$ cat src/rtl/mr_bus_arb.sv
// Two-master pipelined Wishbone B4 arbiter: whole-CYC ownership, round-robin ties, outstanding-strobe limit.
// Optional ack watchdog enabled by defining MR_BUS_ARB_TIMEOUT_EN.
module mr_bus_arb #(
    parameter int AW      = 30,
    parameter int DW      = 32,
    parameter int MAX_OUT = 4
`ifdef MR_BUS_ARB_TIMEOUT_EN
   ,parameter int TIMEOUT_CYC = 255
`endif
) (
    input  logic          clk,
    input  logic          rst,
    input  logic          a_cyc_i,
    input  logic          a_stb_i,
    input  logic          a_we_i,
    input  logic [AW-1:0] a_adr_i,
    input  logic [DW-1:0] a_dat_i,
    input  logic [DW/8-1:0] a_sel_i,
    output logic          a_ack_o,
    output logic          a_err_o,
    output logic          a_stall_o,
    input  logic          b_cyc_i,
    input  logic          b_stb_i,
    input  logic          b_we_i,
    input  logic [AW-1:0] b_adr_i,
    input  logic [DW-1:0] b_dat_i,
    input  logic [DW/8-1:0] b_sel_i,
    output logic          b_ack_o,
    output logic          b_err_o,
    output logic          b_stall_o,
    output logic          s_cyc_o,
    output logic          s_stb_o,
    output logic          s_we_o,
    output logic [AW-1:0] s_adr_o,
    output logic [DW-1:0] s_dat_o,
    output logic [DW/8-1:0] s_sel_o,
    input  logic          s_ack_i,
    input  logic          s_err_i,
    input  logic          s_stall_i
);
    localparam int CW = $clog2(MAX_OUT + 1);

    typedef enum logic [1:0] {S_IDLE, S_OWN_A, S_OWN_B} state_t;

    state_t        r_state, w_state_nxt;
    logic          r_last, w_last_nxt;     // 0 = A, 1 = B
    logic [CW-1:0] r_outcnt, w_outcnt_nxt;

    logic          w_own, w_is_b, w_full, w_ackev, w_acc, w_tmo;
    logic          w_m_cyc, w_m_stb;
    logic          w_stall, w_ack, w_err;

    assign w_own   = (r_state != S_IDLE);
    assign w_is_b  = (r_state == S_OWN_B);
    assign w_m_cyc = w_is_b ? b_cyc_i : a_cyc_i;
    assign w_m_stb = w_is_b ? b_stb_i : a_stb_i;
    assign w_full  = (r_outcnt == CW'(MAX_OUT));
    assign w_ackev = s_ack_i | s_err_i;
    assign w_acc   = s_stb_o & ~s_stall_i;

`ifdef MR_BUS_ARB_TIMEOUT_EN
    localparam int TW = $clog2(TIMEOUT_CYC + 1);
    logic [TW-1:0] r_tmo, w_tmo_nxt;
    logic          w_tmo_run;

    // Counts only while strobes are outstanding and the slave stays silent.
    assign w_tmo_run = w_own & (r_outcnt != '0) & ~w_ackev;
    assign w_tmo     = w_tmo_run & (r_tmo == TW'(TIMEOUT_CYC - 1));
    assign w_tmo_nxt = (w_tmo_run & ~w_tmo) ? r_tmo + 1'b1 : '0;

    always_ff @(posedge clk or negedge rst) begin
        if (!rst) r_tmo <= '0;
        else      r_tmo <= w_tmo_nxt;
    end
`else
    assign w_tmo = 1'b0;
`endif

    // Slave-side mux and response routing
    always_comb begin
        s_cyc_o   = 1'b0;
        s_stb_o   = 1'b0;
        s_we_o    = 1'b0;
        s_adr_o   = '0;
        s_dat_o   = '0;
        s_sel_o   = '0;
        w_stall   = 1'b1;
        w_ack     = 1'b0;
        w_err     = 1'b0;
        if (w_own) begin
            s_cyc_o = w_m_cyc & ~w_tmo;
            s_stb_o = w_m_cyc & w_m_stb & ~w_full & ~w_tmo;
            s_we_o  = w_is_b ? b_we_i  : a_we_i;
            s_adr_o = w_is_b ? b_adr_i : a_adr_i;
            s_dat_o = w_is_b ? b_dat_i : a_dat_i;
            s_sel_o = w_is_b ? b_sel_i : a_sel_i;
            w_stall = s_stall_i | w_full | w_tmo;
            w_ack   = s_ack_i;
            w_err   = s_err_i | w_tmo;
        end
        a_ack_o   = w_ack & ~w_is_b;
        a_err_o   = w_err & ~w_is_b;
        a_stall_o = w_is_b ? 1'b1 : w_stall;
        b_ack_o   = w_ack & w_is_b;
        b_err_o   = w_err & w_is_b;
        b_stall_o = w_is_b ? w_stall : 1'b1;
    end

    always_comb begin
        w_state_nxt  = r_state;
        w_last_nxt   = r_last;
        w_outcnt_nxt = r_outcnt;
        case (r_state)
            S_IDLE: begin
                if ((a_cyc_i & a_stb_i) && (b_cyc_i & b_stb_i))
                    w_state_nxt = r_last ? S_OWN_A : S_OWN_B;
                else if (a_cyc_i & a_stb_i)
                    w_state_nxt = S_OWN_A;
                else if (b_cyc_i & b_stb_i)
                    w_state_nxt = S_OWN_B;
            end
            S_OWN_A, S_OWN_B: begin
                if (!w_m_cyc || w_tmo) begin
                    w_state_nxt  = S_IDLE;
                    w_last_nxt   = w_is_b;
                    w_outcnt_nxt = '0;
                end else if (w_acc && !w_ackev) begin
                    w_outcnt_nxt = r_outcnt + 1'b1;
                end else if (!w_acc && w_ackev && r_outcnt != '0) begin
                    w_outcnt_nxt = r_outcnt - 1'b1;
                end
            end
            default: w_state_nxt = S_IDLE;
        endcase
    end

    always_ff @(posedge clk or negedge rst) begin
        if (!rst) begin
            r_state  <= S_IDLE;
            r_last   <= 1'b0;
            r_outcnt <= '0;
        end else begin
            r_state  <= w_state_nxt;
            r_last   <= w_last_nxt;
            r_outcnt <= w_outcnt_nxt;
        end
    end

endmodule
$ cat config.mk
export PLATFORM = asap7
export DESIGN_NAME = mr_bus_arb
export DESIGN_NICKNAME = d
export VERILOG_FILES = /design/src/rtl/mr_bus_arb.sv
export SDC_FILE = /design/constraint.sdc
export NUM_CORES = 1
export LEC_CHECK = 0
export BUFFER_PORTS_ARGS = -buffer_cell BUFx4_ASAP7_75t_R
export CORE_ASPECT_RATIO = 1.25
export CORE_MARGIN = 2
export CORE_UTILIZATION = 29
export CORNER = BC
export CTS_CLUSTER_SIZE = 30
export DETAILED_ROUTE_END_ITERATION = 16
export HOLD_SLACK_MARGIN = 15.0
export PLACE_DENSITY = 0.87
export SETUP_SLACK_MARGIN = 10.0
export SYNTH_ARGS = -nofsm -noshare
export SYNTH_HDL_FRONTEND = slang
export SYNTH_SLANG_ARGS = --single-unit
$ cat constraint.sdc
# times in ps, capacitances in fF
create_clock -name clk -period 170 [get_ports clk]
set_input_delay 34 -clock clk [delete_from_list [all_inputs] [get_ports clk]]
set_output_delay 34 -clock clk [all_outputs]
set_load 5 [all_outputs]
======== Word level (Yosys, flattened, before mapping) ========
Index checks and enable logic that the tools add are counted.
cells by class
  $add $sub $neg .......................... 2
  equality and inequality tests ........... 6
  muxes and demuxes ....................... 26
  bitwise gates (word level) .............. 15
  reduce and logical (&&, ||, !) cells .... 13
operators by type and width
  cell                                                                     number
  32-bit 2-to-1 mux                                                        2
  30-bit 2-to-1 mux                                                        2
  1-bit 2-to-1 mux                                                         11
  2-bit 2-to-1 mux                                                         5
  1-bit AND                                                                9
  3-bit 2-to-1 mux                                                         3
  4-bit 2-to-1 mux                                                         2
  2-bit AND reduction                                                      3
  1-bit logical AND                                                        4
  4-bit inequality test, second input constant                             1
  1-bit NOT                                                                4
  2-bit one-hot mux with 2 select lines                                    1
  3-bit by 1-bit adder with 3-bit output, second input constant            1
  3-bit == test, second input constant                                     1
  3-bit by 1-bit inequality test with 1-bit output, second input constant  1
  3-bit nonzero test                                                       1
  3-bit by 1-bit subtractor with 3-bit output, second input constant       1
  2-bit by 1-bit == test with 1-bit output, second input constant          1
  2-bit == test, second input constant                                     1
  1-bit logical NOT                                                        2
  2-bit logical NOT                                                        1
  2-bit inequality test, second input constant                             1
  1-bit bitwise OR                                                         2
  2-bit nonzero test                                                       1
  2-bit OR reduction                                                       1
storage, ports and cells
  register bits after elaboration ......... 6
  output and inout port bits .............. 75

======== Longest topological paths before layout ========
Gate-level depths: netlist of the first run.
  depth after elaboration ................. 12
  depth in mapped cells ................... 7

======== Worst setup path before layout of the first run ========
OpenSTA, ideal clock, no wires.
  kind .................................... register to output
  start ................................... register r_state[0]
  end ..................................... output s_adr_o[10]
  arrival time ............................ 158.1 ps
  path slack .............................. -22.1 ps
  stages on the path, launching flop included .. 6
  path buffers ............................ 3
  cells stage by stage .................... DFFASRHQNx1 BUFx8 AND2x2 BUFx2 BUFx2 AO22x1
between the ends
  word-level cells in the longest chain between the ends .. 3
RTL lines
  item                      RTL line  RTL
  start: declaration        45        state_t r_state, w_state_nxt;
  start signal: assignment  143       r_state <= w_state_nxt;
  2-bit == test             54        assign w_is_b = (r_state == S_OWN_B);
  30-bit 2-to-1 mux         94        s_adr_o = w_is_b ? b_adr_i : a_adr_i;
  30-bit 2-to-1 mux *       90        if (w_own) begin
  end: declaration          34        output logic [AW-1:0] s_adr_o,
Mark *: on every way between the ends. The rest lies on a longest branch, timed or not.

======== Final worst setup path of the first run ========
  start ................................... register r_state[0]
  end ..................................... output s_dat_o[8]
between the ends
  word-level cells in the longest chain between the ends .. 3
RTL lines
  item                 RTL line  RTL
  2-bit == test        54
  32-bit 2-to-1 mux    95        s_dat_o = w_is_b ? b_dat_i : a_dat_i;
  32-bit 2-to-1 mux *  90
  end: declaration     35        output logic [DW-1:0] s_dat_o,
Marked as above.

==> summary.txt, run 1 <==
Antenna Cells - 0
H-tree depth - 1
Via count - 3021
Worst Path Required - 136 ps
Crit end category - primary output
Crit path buffers/inverters - 4
Final std cell area, no fill - 52.17 um^2
Compound-cell area share of the yosys netlist - 61.27%
WS Path Type - reg2out
RSZ-0062 raised after global routing - yes
Max Cap Violations - 0
Max Clock Skew - 0.9627 ps
Commonest non-fill, non-tap cell in the layout - BUFx4
Max incr delay on CP - 49 ps
Io pins - 218
Final Cycle Share - 118.9%
Pwr Density - 44690 nW/um^2
GRT M4 Usage - 7.230%
Clock Tree Buf Depth - 2
Failing checks - setup timing
XOR/XNOR share of the synthesized area - 2.671%
FP Rows - 32
CTS tree - built
Startpoint class of the critical path - flop
Maximum VDD drop - 8075 uV
Layout Nets - 545
CP max FO - 7
Slew Limit Fails - 0
Area post-placement - 45.14 um^2
Final setup fails - 79
R2R setup slack - -24 ps
Placer Congestion - 0.5962
GR Util All Layers - 10.74%
Final WS setup - -32.14 ps
Final WL - 1394 um
Min cycle time layout - 202.1 ps
Library cells used by synthesis - 29
Max_slew headroom - 89.04%
First-pass GRT wire length - 1886 um
Die extent in y - 12.94 um
Simple-Gate Fraction of Synth Area - 13.98%
Largest family of logic cells by synthesized area - compound AO/OA/AOI/OAI gates
Crit path top cell by count - BUFx6f
Data arrival, critical path - 168 ps
Reg clk slew, reported paths - 9 ps
Initial Util - 30.37%
Antenna Nets Post-Route - 0
Ratio of cells with drive above 1 in the final layout - 90.00%
YS warnings - 1
Post-route insts no fill - 464
Post-Syn Area per Cell - 0.1229 um^2
Adder-cell share of the synthesized area - 0%
Critical-path top delay cell - DFFASRHQNx1
M2 Track Usage GR - 17.32%
HPWL after DPL - 1178 um
Post-layout util - 85.35%
Min-Delay Path Class - in2async
Crit-path cells - BUFx6f -> INVx8 -> BUFx6f -> AO22x2 -> BUFx4
Most frequent cells in the layout - BUFx4 (146), BUFx6f (82), AO22x2 (68)
Most Crowded Layer GR - M3
WHS - 16.63 ps
CP delay by family, top - buffers and inverters
Vias in the first global route - 2984
TritonCTS buffer count - 3
Core area - 61.12 um^2
FMAX - 4947 MHz
Sequential fraction of the synthesis area - 12.25%
Drt wl/cell - 3.004 um
Post-Place Setup Slack - -14.03 ps
Die footprint - 144.4 um^2
Clock Latency Late Sink - 26 ps
Flip-flop and latch count after synthesis - 6
Leak - 0.03990 uW
Vias per cell - 6.511
Slew @ Worst Pin - 35.07 ps
IO Port Bufs - 217
Die W - 11.16 um
Drt drc - 0
Total grt overflow - 0
Detailed Routing Iterations Pass 1 - 4
Initial drt markers - 27
Final Hold Fails - 0
Clk root buf - BUFx2
Syn Inst Count - 151
Outcome - finished with violations
M3 Use GR - 19.83%
Number of fill cells in the layout - 251
Largest net degree at the start of global routing - 18
Clock tree sinks - 6
Post-Syn Area - 18.56 um^2
Placed Cells incl. Taps - 447
Area growth from synthesis to layout - 181.1%
## metrics by stage
stage                     setup TNS (ps)  power [uW]
after floorplan                   -93.90        1258
after global placement            -592.0        1802
after detailed placement          -739.6        1814
after CTS                          -2001        2182
after global routing               -2337        2393
final                              -2067        2331
## report_power, final
part	switching, uW	internal [uW]	leakage (uW)
logic	960	1230	0.0391
clock network	19.5	23.4	0.000130
registers	20.8	75.1	0.000630
## synthesized netlist by cell type
cell type / n / area share (%)
OA31x2: 1 / 1.2
NOR3x1: 1 / 0.86
INVx5: 1 / 0.55
BUFx6f: 1 / 0.79
BUFx8: 1 / 0.94
AO32x1: 1 / 0.63
OR5x1: 1 / 0.63
AOI21x1: 1 / 0.63
AO21x1: 3 / 1.4
BUFx2: 15 / 5.9
AO22x1: 68 / 48
OA211x2: 4 / 2.5
DFFASRHQNx1: 6 / 12
XNOR2x2: 1 / 0.86
AND2x2: 5 / 2.4
OAI21x1: 3 / 1.9
OR3x1: 1 / 0.47
INVx1: 6 / 1.4
AND3x1: 4 / 1.9
XNOR2x1: 1 / 0.94
OA21x2: 8 / 4.4
NOR2x1: 5 / 2.4
TIEHIx1: 1 / 0.24
AND4x1: 1 / 0.55
AO21x2: 1 / 0.55
AND3x4: 1 / 1.1
OR2x2: 3 / 1.4
NAND2x1: 5 / 2.4
XOR2x2: 1 / 0.86
## flip-flops by register name (all words and copies together) (netlist names)
signal / count
r_last: 1
r_state: 2
r_outcnt: 3
## worst register-to-register path, stage delays in order, from the launching register on
cell	delay, ps
DFFASRHQNx1	49
BUFx3	19
BUFx3	14
XNOR2x2	26
BUFx3	14
OR3x1	20
OA21x2	14
XNOR2x1	9
OA21x2	17
## worst paths after layout
| path | endpoint | depth (start not counted) | from |
|---|---|---|---|
| worst max register to register | r_outcnt[2]$_DFFE_PN0P_ | 8 | r_state[0]$_DFFE_PN0P_ |
| min in group clk | r_last$_DFFE_PN0P_ | 4 | b_cyc_i |
| worst min register to register | r_outcnt[0]$_DFFE_PN0P_ | 2 | r_outcnt[0]$_DFFE_PN0P_ |
| max in group asynchronous | r_state[0]$_DFFE_PN0P_ | 2 | rst |
| worst max-delay path | s_dat_o[8] | 5 | r_state[0]$_DFFE_PN0P_ |
| worst min-delay path | r_last$_DFFE_PN0P_ | 2 | rst |
## per-layer routing
layer / share of wire [%] / routed length, um / vias up
M1: - / - / 1096
M2: 29 / 405 / 1468
M5: 15 / 212 / 2
M6: 0 / 0 / 0
M7: 0 / 0 / -
M4: 15 / 203 / 142
M3: 41 / 572 / 313
## repair_timing
item	4_1_cts	5_1_grt
gates cloned	6	2
resized for setup	125	66
pin swaps	14	1
setup buffers	6	1
setup endpoints to repair	79	79
hold endpoints to repair	6	0
hold buffers	1	0
## cell families (layout without fill, tap and decap cells)
| family | after synthesis | after routing |
|---|---|---|
| AO/OA/AOI/OAI | 90 | 90 |
| XOR/XNOR | 3 | 3 |
| buffers and inverters | 24 | 267 |
| flip-flops | 6 | 6 |
| other | 1 | 6 |
| AND/OR/NAND/NOR | 27 | 28 |
## area by class of cell
class,count,area [um^2],area share [%]
timing repair buffer,256,31.04,59.50
multi-input combinational,121,15.94,30.55
sequential,6,2.274,4.360
tap,64,1.866,3.577
inverter,7,0.4811,0.9223
tie,6,0.2624,0.5031
clock buffer,3,0.2187,0.4192
timing repair inverter,1,0.08748,0.1677
No activity file was read; power rests on OpenSTA's default activity.
==> run 2: changes to the inputs <==
--- a/config.mk
+++ b/config.mk
@@ -14,6 +14,7 @@
 export DETAILED_ROUTE_END_ITERATION = 16
 export HOLD_SLACK_MARGIN = 15.0
 export PLACE_DENSITY = 0.87
+export REMOVE_ABC_BUFFERS = 1
 export SETUP_SLACK_MARGIN = 10.0
 export SYNTH_ARGS = -nofsm -noshare
 export SYNTH_HDL_FRONTEND = slang
==> run 2 against run 1 <==
  * The run still ends with setup timing unresolved
  * Sequential share of layout area is 0.11 points higher
  * Count of clock-buffer cells in the layout did not move
  * Clock power is 0.9% lower
  * Final area decreased by 2.5%
  * Setup slack improved by 4.1 ps
  * Critical endpoint is now s_dat_o[29]
  * Largest power group unchanged
==> summary.txt, run 2 (synthesis gave the netlist of run 1 again) <==
Outcome - finished with violations
Failing checks - setup timing
Layout Nets - 545
Most frequent cells in the layout - BUFx4 (144), BUFx6f (88), AO22x2 (68)
Worst Path Required - 136 ps
Initial Util - 30.37%
Largest register FFs - 3
Min cycle time layout - 198.0 ps
TritonCTS buffer count - 3
Pwr Density - 44390 nW/um^2
Crit path top cell by count - BUFx6f
Clock Latency Late Sink - 26 ps
Post-route insts no fill - 464
Routed wl M4 - 283 um
FMAX - 5051 MHz
Initial drt markers - 57
Area growth from synthesis to layout - 173.9%
Crit end category - primary output
Min-Delay Path Class - in2async
Antenna Nets Post-Route - 0
Reg clk slew, reported paths - 9 ps
Setup_tns - -1821 ps
Commonest non-fill, non-tap cell in the layout - BUFx4
Max_slew headroom - 88.76%
WS Path Type - reg2out
Core area - 61.12 um^2
Max incr delay on CP - 52 ps
CTS tree - built
RSZ-0062 raised after global routing - yes
HPWL after DPL - 1190 um
Via count - 3009
H-tree depth - 1
Vias per cell - 6.485
Slew @ Worst Pin - 35.98 ps
Vias in the first global route - 3087
Slew Limit Fails - 0
Final WL - 1515 um
Largest net degree at the start of global routing - 25
Startpoint class of the critical path - flop
Clock tree sinks - 6
Top Registers - r_outcnt x3, r_state x2, r_last x1
Final setup fails - 79
FP Rows - 32
Detailed Routing Iterations Pass 1 - 3
Io pins - 218
Number of fill cells in the layout - 236
Placer Congestion - 0.6052
Critical-path top delay cell - DFFASRHQNx1
Final Cycle Share - 116.5%
Register area - 2.274 um^2
Max Clock Skew - 1.261 ps
Total grt overflow - 0
Most flop-heavy register - r_outcnt
Design Power - 2257 uW
Antenna Cells - 0
Max Cap Violations - 0
Multi-input gate area - 15.73 um^2
Die footprint - 144.4 um^2
CP delay by family, top - flip-flops
First-pass GRT wire length - 2069 um
Crit path buffers/inverters - 3
Ratio of cells with drive above 1 in the final layout - 89.75%
Final WS setup - -27.99 ps
Crit path depth - 5
Leak - 0.03810 uW
Maximum VDD drop - 10720 uV
Drt wl/cell - 3.265 um
Drt drc - 0
IO Port Bufs - 217
Placed Cells incl. Taps - 443
Data arrival, critical path - 164 ps
Clock Tree Buf Depth - 2
M3 routed WL - 629 um
Die W - 11.16 um
WHS - 16.45 ps
GR Util All Layers - 12.17%
Die extent in y - 12.94 um
M2 wire length - 377 um
Final Hold Fails - 0
CP max FO - 7
Crit-path cells - INVx5 -> AND2x4 -> BUFx6f -> AO22x2 -> BUFx6f
Clk root buf - BUFx2
FF-to-FF path depth - 7
-- run 2: changes by cell type in the layout (fill, tap and decap cells not counted), moves of 2 or more --
cell / previous run / this run
AND2x2: 2 / 4
BUFx4: 146 / 144
BUFx6f: 82 / 88
BUFx3: 17 / 21
BUFx12f: 10 / 2
-- run 2: stage by stage --
| step | instance area (um^2) | util, % | setup WS (ps) |
|---|---|---|---|
| 2_1_floorplan | 17.36 | - | -106.6 |
| 3_5_place_dp | 43.62 | 71.37 | -13.66 |
| 6_report | 50.84 | 83.18 | -27.99 |
| 3_3_place_gp | 43.62 | 71.37 | -11.50 |
| 4_1_cts | 50.69 | 82.94 | -25.73 |
| 5_1_grt | 50.84 | 83.18 | -31.27 |
-- run 2: report_power, final --
part / switching [uW] / total (uW) / internal, uW
combinational: 953 / 2120 / 1170
clock: 19.1 / 42.5 / 23.4
sequential: 19.6 / 94.8 / 75.1
total: 992 / 2260 / 1260
-- run 2: layout make-up --
| cell class | instances | share of cell area, % |
|---|---|---|
| clock buffer | 3 | 0.4302 |
| inverter | 7 | 0.8030 |
| multi-input combinational | 121 | 30.94 |
| sequential | 6 | 4.474 |
| tap | 64 | 3.671 |
| tie | 6 | 0.5162 |
| timing repair buffer | 257 | 59.16 |
-- run 2: worst paths after layout --
path / from / to / slack (ps)
max: r_state[1]$_DFFE_PN0P_ / s_dat_o[29] / -28
min: rst / r_state[0]$_DFFE_PN0P_ / 16
max reg2reg: r_state[1]$_DFFE_PN0P_ / r_outcnt[1]$_DFFE_PN0P_ / -17
min reg2reg: r_outcnt[0]$_DFFE_PN0P_ / r_outcnt[0]$_DFFE_PN0P_ / 52
max in group asynchronous: rst / r_outcnt[1]$_DFFE_PN0P_ / 142
min in group clk: b_cyc_i / r_last$_DFFE_PN0P_ / 47
-- run 2: per-layer routing --
| metal | share of wire (%) | global-route usage, % | vias to the layer above |
|---|---|---|---|
| M5 | 15 | 9.505 | 0 |
| M2 | 25 | 17.01 | 1474 |
| M4 | 19 | 11.12 | 138 |
| M1 | - | - | 1097 |
| M6 | 0 | 0 | 0 |
| M7 | 0 | 0 | - |
| M3 | 42 | 23.12 | 300 |
-- run 2: timing repair --
item	in CTS	in global routing
setup buffers	7	1
endpoints found under the setup margin	79	79
cloned	10	0
gates resized for setup	251	4
hold buffers	1	0
endpoints found under the hold margin	6	0
pin swaps	40	37
==> run 3: changes to the inputs <==
--- a/config.mk
+++ b/config.mk
@@ -5,9 +5,8 @@
 export SDC_FILE = /design/constraint.sdc
 export NUM_CORES = 1
 export LEC_CHECK = 0
-export BUFFER_PORTS_ARGS = -buffer_cell BUFx4_ASAP7_75t_R
-export CORE_ASPECT_RATIO = 1.25
-export CORE_MARGIN = 2
+export BUFFER_PORTS_ARGS = -buffer_cell BUFx2_ASAP7_75t_R
+export CORE_MARGIN = 1
 export CORE_UTILIZATION = 29
 export CORNER = BC
 export CTS_CLUSTER_SIZE = 30
==> run 3 against run 2 <==
  * The flow still finishes with violations (setup timing)
  * Critical path depth unchanged
  * Via count about the same
  * Die area down 31%
  * Flip-flop and latch count unchanged
  * Fmax down 2.1%
  * Setup slack worse by 4.2 ps
  * Largest cell class unchanged
==> summary.txt, run 3 (synthesis gave the netlist of run 1 again) <==
Placer Congestion - 0.6261
Die footprint - 100.0 um^2
RSZ-0062 raised after global routing - yes
Final WS setup - -32.17 ps
Area growth from synthesis to layout - 132.6%
Detailed Routing Iterations Pass 1 - 4
TritonCTS buffer count - 3
Critical-path top delay cell - DFFASRHQNx1
Total grt overflow - 0
Data arrival, critical path - 168 ps
Core area - 62.15 um^2
GR Util All Layers - 12.52%
Outcome - finished with violations
Failing checks - setup timing
Leak - 0.02841 uW
Final setup fails - 79
H-tree depth - 1
Maximum VDD drop - 7606 uV
Clock Latency Late Sink - 26 ps
Post-layout util - 69.46%
Worst Path Required - 136 ps
Post-route insts no fill - 460
Initial drt markers - 48
Initial Util - 29.86%
Vias per cell - 6.543
FMAX - 4946 MHz
Final Hold Fails - 0
Most frequent cells in the layout - BUFx2 (151), BUFx3 (64), BUFx6f (45)
Min-Delay Path Class - in2async
Drt drc - 0
Number of fill cells in the layout - 294
Vias in the first global route - 3064
Max Clock Skew - 0.5957 ps
Slew Limit Fails - 0
Die extent in y - 10 um
Max_slew headroom - 88.90%
Antenna Nets Post-Route - 0
Top Registers - r_outcnt x3, r_state x2, r_last x1
WS Path Type - reg2out
Max incr delay on CP - 51 ps
Final WL - 1058 um
CP max FO - 8
Largest register FFs - 3
Crit end category - primary output
HPWL after DPL - 844.4 um
Drt wl/cell - 2.300 um
Placed Cells incl. Taps - 439
Ratio of cells with drive above 1 in the final layout - 79.10%
Final std cell area, no fill - 43.17 um^2
Clock Tree Buf Depth - 2
Slew @ Worst Pin - 35.53 ps
Min cycle time layout - 202.2 ps
Layout Nets - 547
FP Rows - 29
Reg clk slew, reported paths - 9 ps
Clock tree sinks - 6
Pwr Density - 44940 nW/um^2
Post-Place Setup Slack - -15.63 ps
Antenna Cells - 0
Die W - 10 um
Crit-path cells - INVx5 -> AND2x2 -> BUFx4f -> AO22x1 -> BUFx3
First-pass GRT wire length - 1554 um
Final Cycle Share - 118.9%
Largest net degree at the start of global routing - 22
Via count - 3010
Clk root buf - BUFx2
Area post-placement - 37.41 um^2
Max Cap Violations - 0
Most flop-heavy register - r_outcnt
CTS tree - built
IO Port Bufs - 217
Io pins - 218
Startpoint class of the critical path - flop
Setup_tns - -2067 ps
Commonest non-fill, non-tap cell in the layout - BUFx2
run 3: critical path: cells and delay by family (launching register included):
| family | cells | cell delay, ps |
|---|---|---|
| DFF | 1 | 51 |
| buffers and inverters | 3 | 44 |
| and+or+nand+nor | 1 | 23 |
| AOI/OAI and AO/OA | 1 | 20 |
run 3: what timing repair did:
| action | CTS | global route |
|---|---|---|
| setup buffers | 7 | 2 |
| pin swaps | 31 | 2 |
| resized for setup | 172 | 17 |
| gates cloned | 8 | 0 |
| hold buffers | 2 | 0 |
| hold endpoints to repair | 6 | 0 |
| setup endpoints to repair | 79 | 79 |
run 3: cell type report:
type	instances	area, um^2	area share (%)
clock buffer	3	0.2187	0.5066
multi-input combinational	121	15.02	34.79
tie	6	0.2624	0.6079
inverter	7	0.3791	0.8781
tap	58	1.691	3.918
timing repair buffer	259	23.33	54.04
sequential	6	2.274	5.268
run 3: worst paths after layout:
path                                         start                      end  slack (ps)  depth (start not counted)
max in group asynchronous                      rst   r_state[0]$_DFFE_PN0P_         133                          3
max reg2reg                 r_state[0]$_DFFE_PN0P_  r_outcnt[2]$_DFFE_PN0P_         -25                          8
min in group clk                           b_cyc_i       r_last$_DFFE_PN0P_          43                          4
max                         r_state[1]$_DFFE_PN0P_              s_dat_o[21]         -32                          5
min reg2reg                r_outcnt[0]$_DFFE_PN0P_  r_outcnt[0]$_DFFE_PN0P_          55                          2
min                                            rst  r_outcnt[1]$_DFFE_PN0P_          25                          3
run 3: metrics by stage:
step / total power (uW) / hold WS (ps)
after floorplan: 968.5 / 17.10
after global placement: 1477 / 39.28
after detailed placement: 1490 / 38.72
after CTS: 1897 / 24.81
after global routing: 1995 / 25.16
final: 1940 / 24.90
run 3: routing by layer:
metal | global-route usage [%] | up-vias | wire length [um]
M4 | 8.751 | 116 | 214
M5 | 7.155 | 0 | 116
M2 | 22.69 | 1454 | 298
M6 | 0 | 0 | 0
M1 | - | 1100 | -
M3 | 23.16 | 340 | 428
M7 | 0 | - | 0
run 3: power breakdown:
| part | internal (uW) | switching [uW] | leakage, uW |
|---|---|---|---|
| combinational | 930 | 870 | 0.0277 |
| clock | 23.4 | 19.5 | 0.000130 |
| sequential | 75.1 | 22.5 | 0.000630 |
| total | 1030 | 912 | 0.0284 |
